$ cat src/rtl/toggle_event_decoder.sv
// ---------------------------------------------------------------------------
// toggle_event_decoder
//
// Receiving end of a toggle-encoded event line. Every level change on t_in is
// one event. Events are queued in a saturating pending counter, offered one at
// a time on a valid/ready handshake, and each accepted event is returned as a
// single toggle on ack_t.
//
// Configuration macro:
//   TOGGLE_DEC_SYNC_EN  defined   : two-flop synchronizer on t_in (async source),
//                                   event latency 3 edges.
//                       undefined : t_in used directly (must be synchronous to
//                                   clk), event latency 1 edge.
//
// Parameters:
//   CW         pending-counter width; queue depth is 2^CW-1 events.
//
// Ports:
//   clk        in   single clock, rising edge
//   rst        in   asynchronous, active-high reset
//   t_in       in   toggle-encoded event line
//   evt_ready  in   consumer ready; accept = evt_valid & evt_ready
//   evt_valid  out  at least one event pending (decoded from the counter)
//   ack_t      out  acknowledge toggle, flips once per accepted event
//   pending    out  number of queued events
//   overflow   out  sticky: an event was dropped while the queue was full
// ---------------------------------------------------------------------------
module toggle_event_decoder #(
  parameter int CW = 4
) (
  input  logic          clk,
  input  logic          rst,
  input  logic          t_in,
  input  logic          evt_ready,
  output logic          evt_valid,
  output logic          ack_t,
  output logic [CW-1:0] pending,
  output logic          overflow
);

  localparam logic [CW-1:0] PENDING_FULL = '1;

  // Synchronized view of t_in.
  logic s2;

`ifdef TOGGLE_DEC_SYNC_EN
  logic s1_q;
  logic s2_q;

  // NOTE: sequential state is always written with non-blocking assignments so
  // every flop samples the pre-edge value of its source (s2_q gets old s1_q).
  always_ff @(posedge clk or posedge rst) begin
    if (rst) begin
      s1_q <= 1'b0;
      s2_q <= 1'b0;
    end else begin
      s1_q <= t_in;
      s2_q <= s1_q;
    end
  end

  assign s2 = s2_q;
`else
  assign s2 = t_in;
`endif

  // Reference level: previous synchronized value of the line. Resetting it to
  // 0 makes a line held high across reset release count as exactly one event.
  logic t_ref_q;

  logic          detect;
  logic          accept;
  logic [CW-1:0] pending_q;
  logic [CW-1:0] pending_d;
  logic          overflow_q;
  logic          overflow_d;
  logic          ack_q;
  logic          ack_d;

  assign detect    = s2 ^ t_ref_q;
  // evt_valid comes only from the registered counter, never from t_in.
  assign evt_valid = (pending_q != '0);
  assign accept    = evt_valid & evt_ready;

  // NOTE: every variable assigned in this block gets a default first, so no
  // path leaves it unassigned and no latch is inferred.
  always_comb begin
    pending_d  = pending_q;
    overflow_d = overflow_q;
    ack_d      = ack_q ^ accept;

    if (detect && !accept) begin
      if (pending_q == PENDING_FULL) begin
        // Event lost: counter saturates, flag it.
        overflow_d = 1'b1;
      end else begin
        pending_d = pending_q + 1'b1;
      end
    end else if (!detect && accept) begin
      pending_d = pending_q - 1'b1;
    end
    // detect && accept: one in, one out -- count unchanged even when full.
  end

  always_ff @(posedge clk or posedge rst) begin
    if (rst) begin
      t_ref_q    <= 1'b0;
      pending_q  <= '0;
      overflow_q <= 1'b0;
      ack_q      <= 1'b0;
    end else begin
      t_ref_q    <= s2;
      pending_q  <= pending_d;
      overflow_q <= overflow_d;
      ack_q      <= ack_d;
    end
  end

  assign pending  = pending_q;
  assign overflow = overflow_q;
  assign ack_t    = ack_q;

endmodule

$ cat config.mk
export PLATFORM = asap7
export DESIGN_NAME = toggle_event_decoder
export DESIGN_NICKNAME = d
export VERILOG_FILES = /design/src/rtl/toggle_event_decoder.sv
export SDC_FILE = /design/constraint.sdc
export NUM_CORES = 1
export LEC_CHECK = 0
export ABC_CLOCK_PERIOD_IN_PS = 420
export BUFFER_PORTS_ARGS = -buffer_cell BUFx2_ASAP7_75t_R
export CORE_AREA = 1 1 5.1 5.3
export CORNER = WC
export CTS_BUF_LIST = BUFx8_ASAP7_75t_R
export CTS_CLUSTER_SIZE = 10
export DETAILED_ROUTE_END_ITERATION = 7
export DIE_AREA = 0 0 6.1 6.3
export HOLD_SLACK_MARGIN = 15.0
export MAX_ROUTING_LAYER = M5
export PLACE_DENSITY_LB_ADDON = 0.2
export SLEW_MARGIN = 20
export SYNTH_ARGS = -nofsm -noshare
export SYNTH_HDL_FRONTEND = slang
export SYNTH_SLANG_ARGS = --single-unit
$ cat constraint.sdc
# times in ps, capacitances in fF
create_clock -name clk -period 420 [get_ports clk]
set_input_delay 63 -clock clk [delete_from_list [all_inputs] [get_ports clk]]
set_output_delay 63 -clock clk [all_outputs]
set_load 2 [all_outputs]
==> qor.yml <==
grt:
  grtUsagem2: 0.0860
  first_global_vias: 469
  grt_pass1_wl_um: 196
  grt_overflow: 0
  gr-usage-m3: 0.0814
  gr-usage-m4: 0.0206
  grt_busiest_layer: "M2"
  grt_max_degree: 9
  track_usage: 0.0555
critical_path:
  cpPeakStageDelay_ps: 105
  critPathArrivalTime_ps: 294
  r2r-end: "pending[1]"
  crit_chain: "AND4x1 > INVx1 > BUFx2"
  cp-start-kind: "register"
  ff2ff_path_depth: 4
  rrSetupSlack_ps: 75
  path_delay_family: "flip-flops"
  cp.buffers_inverters: 2
  worstPathMaxFanout: 5
  crit_path_top_delay_cell: "DFFASRHQNx1"
  required_ps: 357
  reg2reg_from: "pending[3]"
  worst-setup-path-type: "register to primary output"
  end_kind: "primary output"
sta:
  timing.hold.ws_ps: 25.2
  tightest_slew_ps: 92.4
  min_period_over_period: 0.851
  worst_clock_skew_ps: 1.08
  hold_viol: 0
  fin_tns_setup_ps: 0
  setup_slack_ps: 62.8
  final_max_slew_viol_count: 0
  rsz0062_at_grt: "false"
  max_freq_ghz: 2.80
  setup_viol: 0
  fin_crit_ps: 357
  max_slew_margin: 0.711
place:
  gp_congestion: 0.525
  portBuffers: 10
  dpl_cell_area_um2: 8.12
  dp_slack_ps: 76.6
  dp_hpwl_um: 85.6
floorplanning:
  die_area_um2: 38.4
  core_um2: 16.4
  die_width_um: 6.10
  num_rows: 15
  die_h_um: 6.30
  start_util: 0.390
  io_pins: 11
logic_synthesis:
  syn_avg_cell_area_um2: 0.139
  ys_ff_latch: 7
  synth.yosys.warnings: 1
  seq_area_frac_synth: 0.415
  synth_area_um2: 6.40
  yosysUniqueCellTypes: 21
  synthCells: 46
clock_tree:
  clock_latency_ps: 58
  cts_tree: "built"
  cts_root_buf: "BUFx8"
  postCtsSetupRepairBufs: 0
  htree_levels: 1
  cts_num_sinks: 7
  clk_path_buf_depth: 2
  path_clk_slew_ps: 15
  numCtsBuffers: 3
power:
  power.density_nw_per_um2: 11300
  leakagePower_uw: 0.0765
  peakVddDrop_v: 0.00277
final_layout:
  insertedDiodeCount: 0
  drive_gt1_frac: 0.358
  stdcell_area_um2: 8.76
  final_common_cell: "BUFx2"
  area_growth_pct: 36.9
  nets: 72
  final_cell_mix: "14 x BUFx2, 10 x INVx1, 7 x DFFASRHQNx1, 7 x TIEHIx1, 4 x AO21x1"
route:
  ant_nets: 0
  vias: 492
  drt_wl_total_um: 112
  wl_per_cell_um: 1.15
  viasPerCell: 5.07
  dr.first_iter.drc_count: 15
  drcViolationCount: 0
  firstDrtPassIters: 2
min_path:
  worstHoldPathType: "input pin to asynchronous set/reset pin"
status:
  status: "finished clean"
job:
  maxCapViolations: 0
## sequential cells by signal (all words and copies together), names as in the netlist
signal / flops
t_ref_q: 1
overflow: 1
ack_t: 1
pending: 4
## metal layers
metal | wire length [um] | vias up
M1 | - | 186
M2 | 41 | 272
M3 | 58 | 23
M4 | 7 | 11
M5 | 5 | 0
M6 | 0 | 0
M7 | 0 | -
## through the flow
step / total power, uW / util / cells
CTS: 99.3 / 0.534 / 97
finish: 98.7 / 0.534 / 97
floorplan: 67.6 / - / 52
global placement: 73.5 / 0.495 / 92
detailed placement: 73.3 / 0.495 / 92
global route: 103 / 0.534 / 97
## Yosys cell counts
master	number	area (um^2)
OAI21x1	1	0.117
OA21x2	1	0.102
XNOR2x1	2	0.350
AO21x1	4	0.350
AND5x1	1	0.117
BUFx2	1	0.0729
AND2x2	1	0.0875
BUFx6f	2	0.292
INVx1	9	0.394
XOR2x2	1	0.160
AO32x1	2	0.233
OA211x2	1	0.117
OR5x1	1	0.117
NAND2x1	1	0.0875
TIEHIx1	1	0.0437
DFFASRHQNx1	7	2.65
AND4x1	3	0.306
NOR2x1	2	0.175
OR4x1	2	0.204
XNOR2x2	2	0.321
OR3x2	1	0.102
## worst max-delay path by stage
stage | from | to | slack [ps] | depth (start not counted)
after floorplan | pending[1] | pending[1] | 76 | 5
after global placement | pending[3] | pending[1] | 80 | 4
after detailed placement | pending[3] | pending[1] | 77 | 4
after CTS | pending[3] | evt_valid | 63 | 3
after global routing | pending[3] | evt_valid | 54 | 3
final | pending[3] | evt_valid | 63 | 3
## cell type report
class | count | area, um^2
Clock buffer | 3 | 0.525
Clock inverter | 1 | 0.0437
Fill cell | 95 | 7.64
Inverter | 9 | 0.394
Multi-Input combinational cell | 26 | 2.95
Sequential cell | 7 | 2.65
Tap cell | 30 | 0.875
Tie cell | 7 | 0.306
Timing Repair Buffer | 14 | 1.02
## where the power goes
group | internal (uW) | switching [uW]
Combinational | 22.2 | 22.8
Clock | 19.2 | 6.23
Sequential | 23.4 | 4.68
Total | 64.8 | 33.8
## kinds of logic (layout without fill, tap and decap cells)
kind of cell	after synthesis	count (layout)	synth area share
AOI/OAI and AO/OA	9	9	0.144
buffers and inverters	12	27	0.118
xor gates and xnor gates	5	5	0.130
DFF	7	7	0.415
other	1	7	0.00683
and+or+nand+nor	12	12	0.187
## repair_timing
action	in CTS	in global routing
hold buffers	1	0
endpoints found under the setup margin	0	0
hold endpoints to repair	1	0
gates resized for setup	0	0
Power figures use the tool's default switching activity.
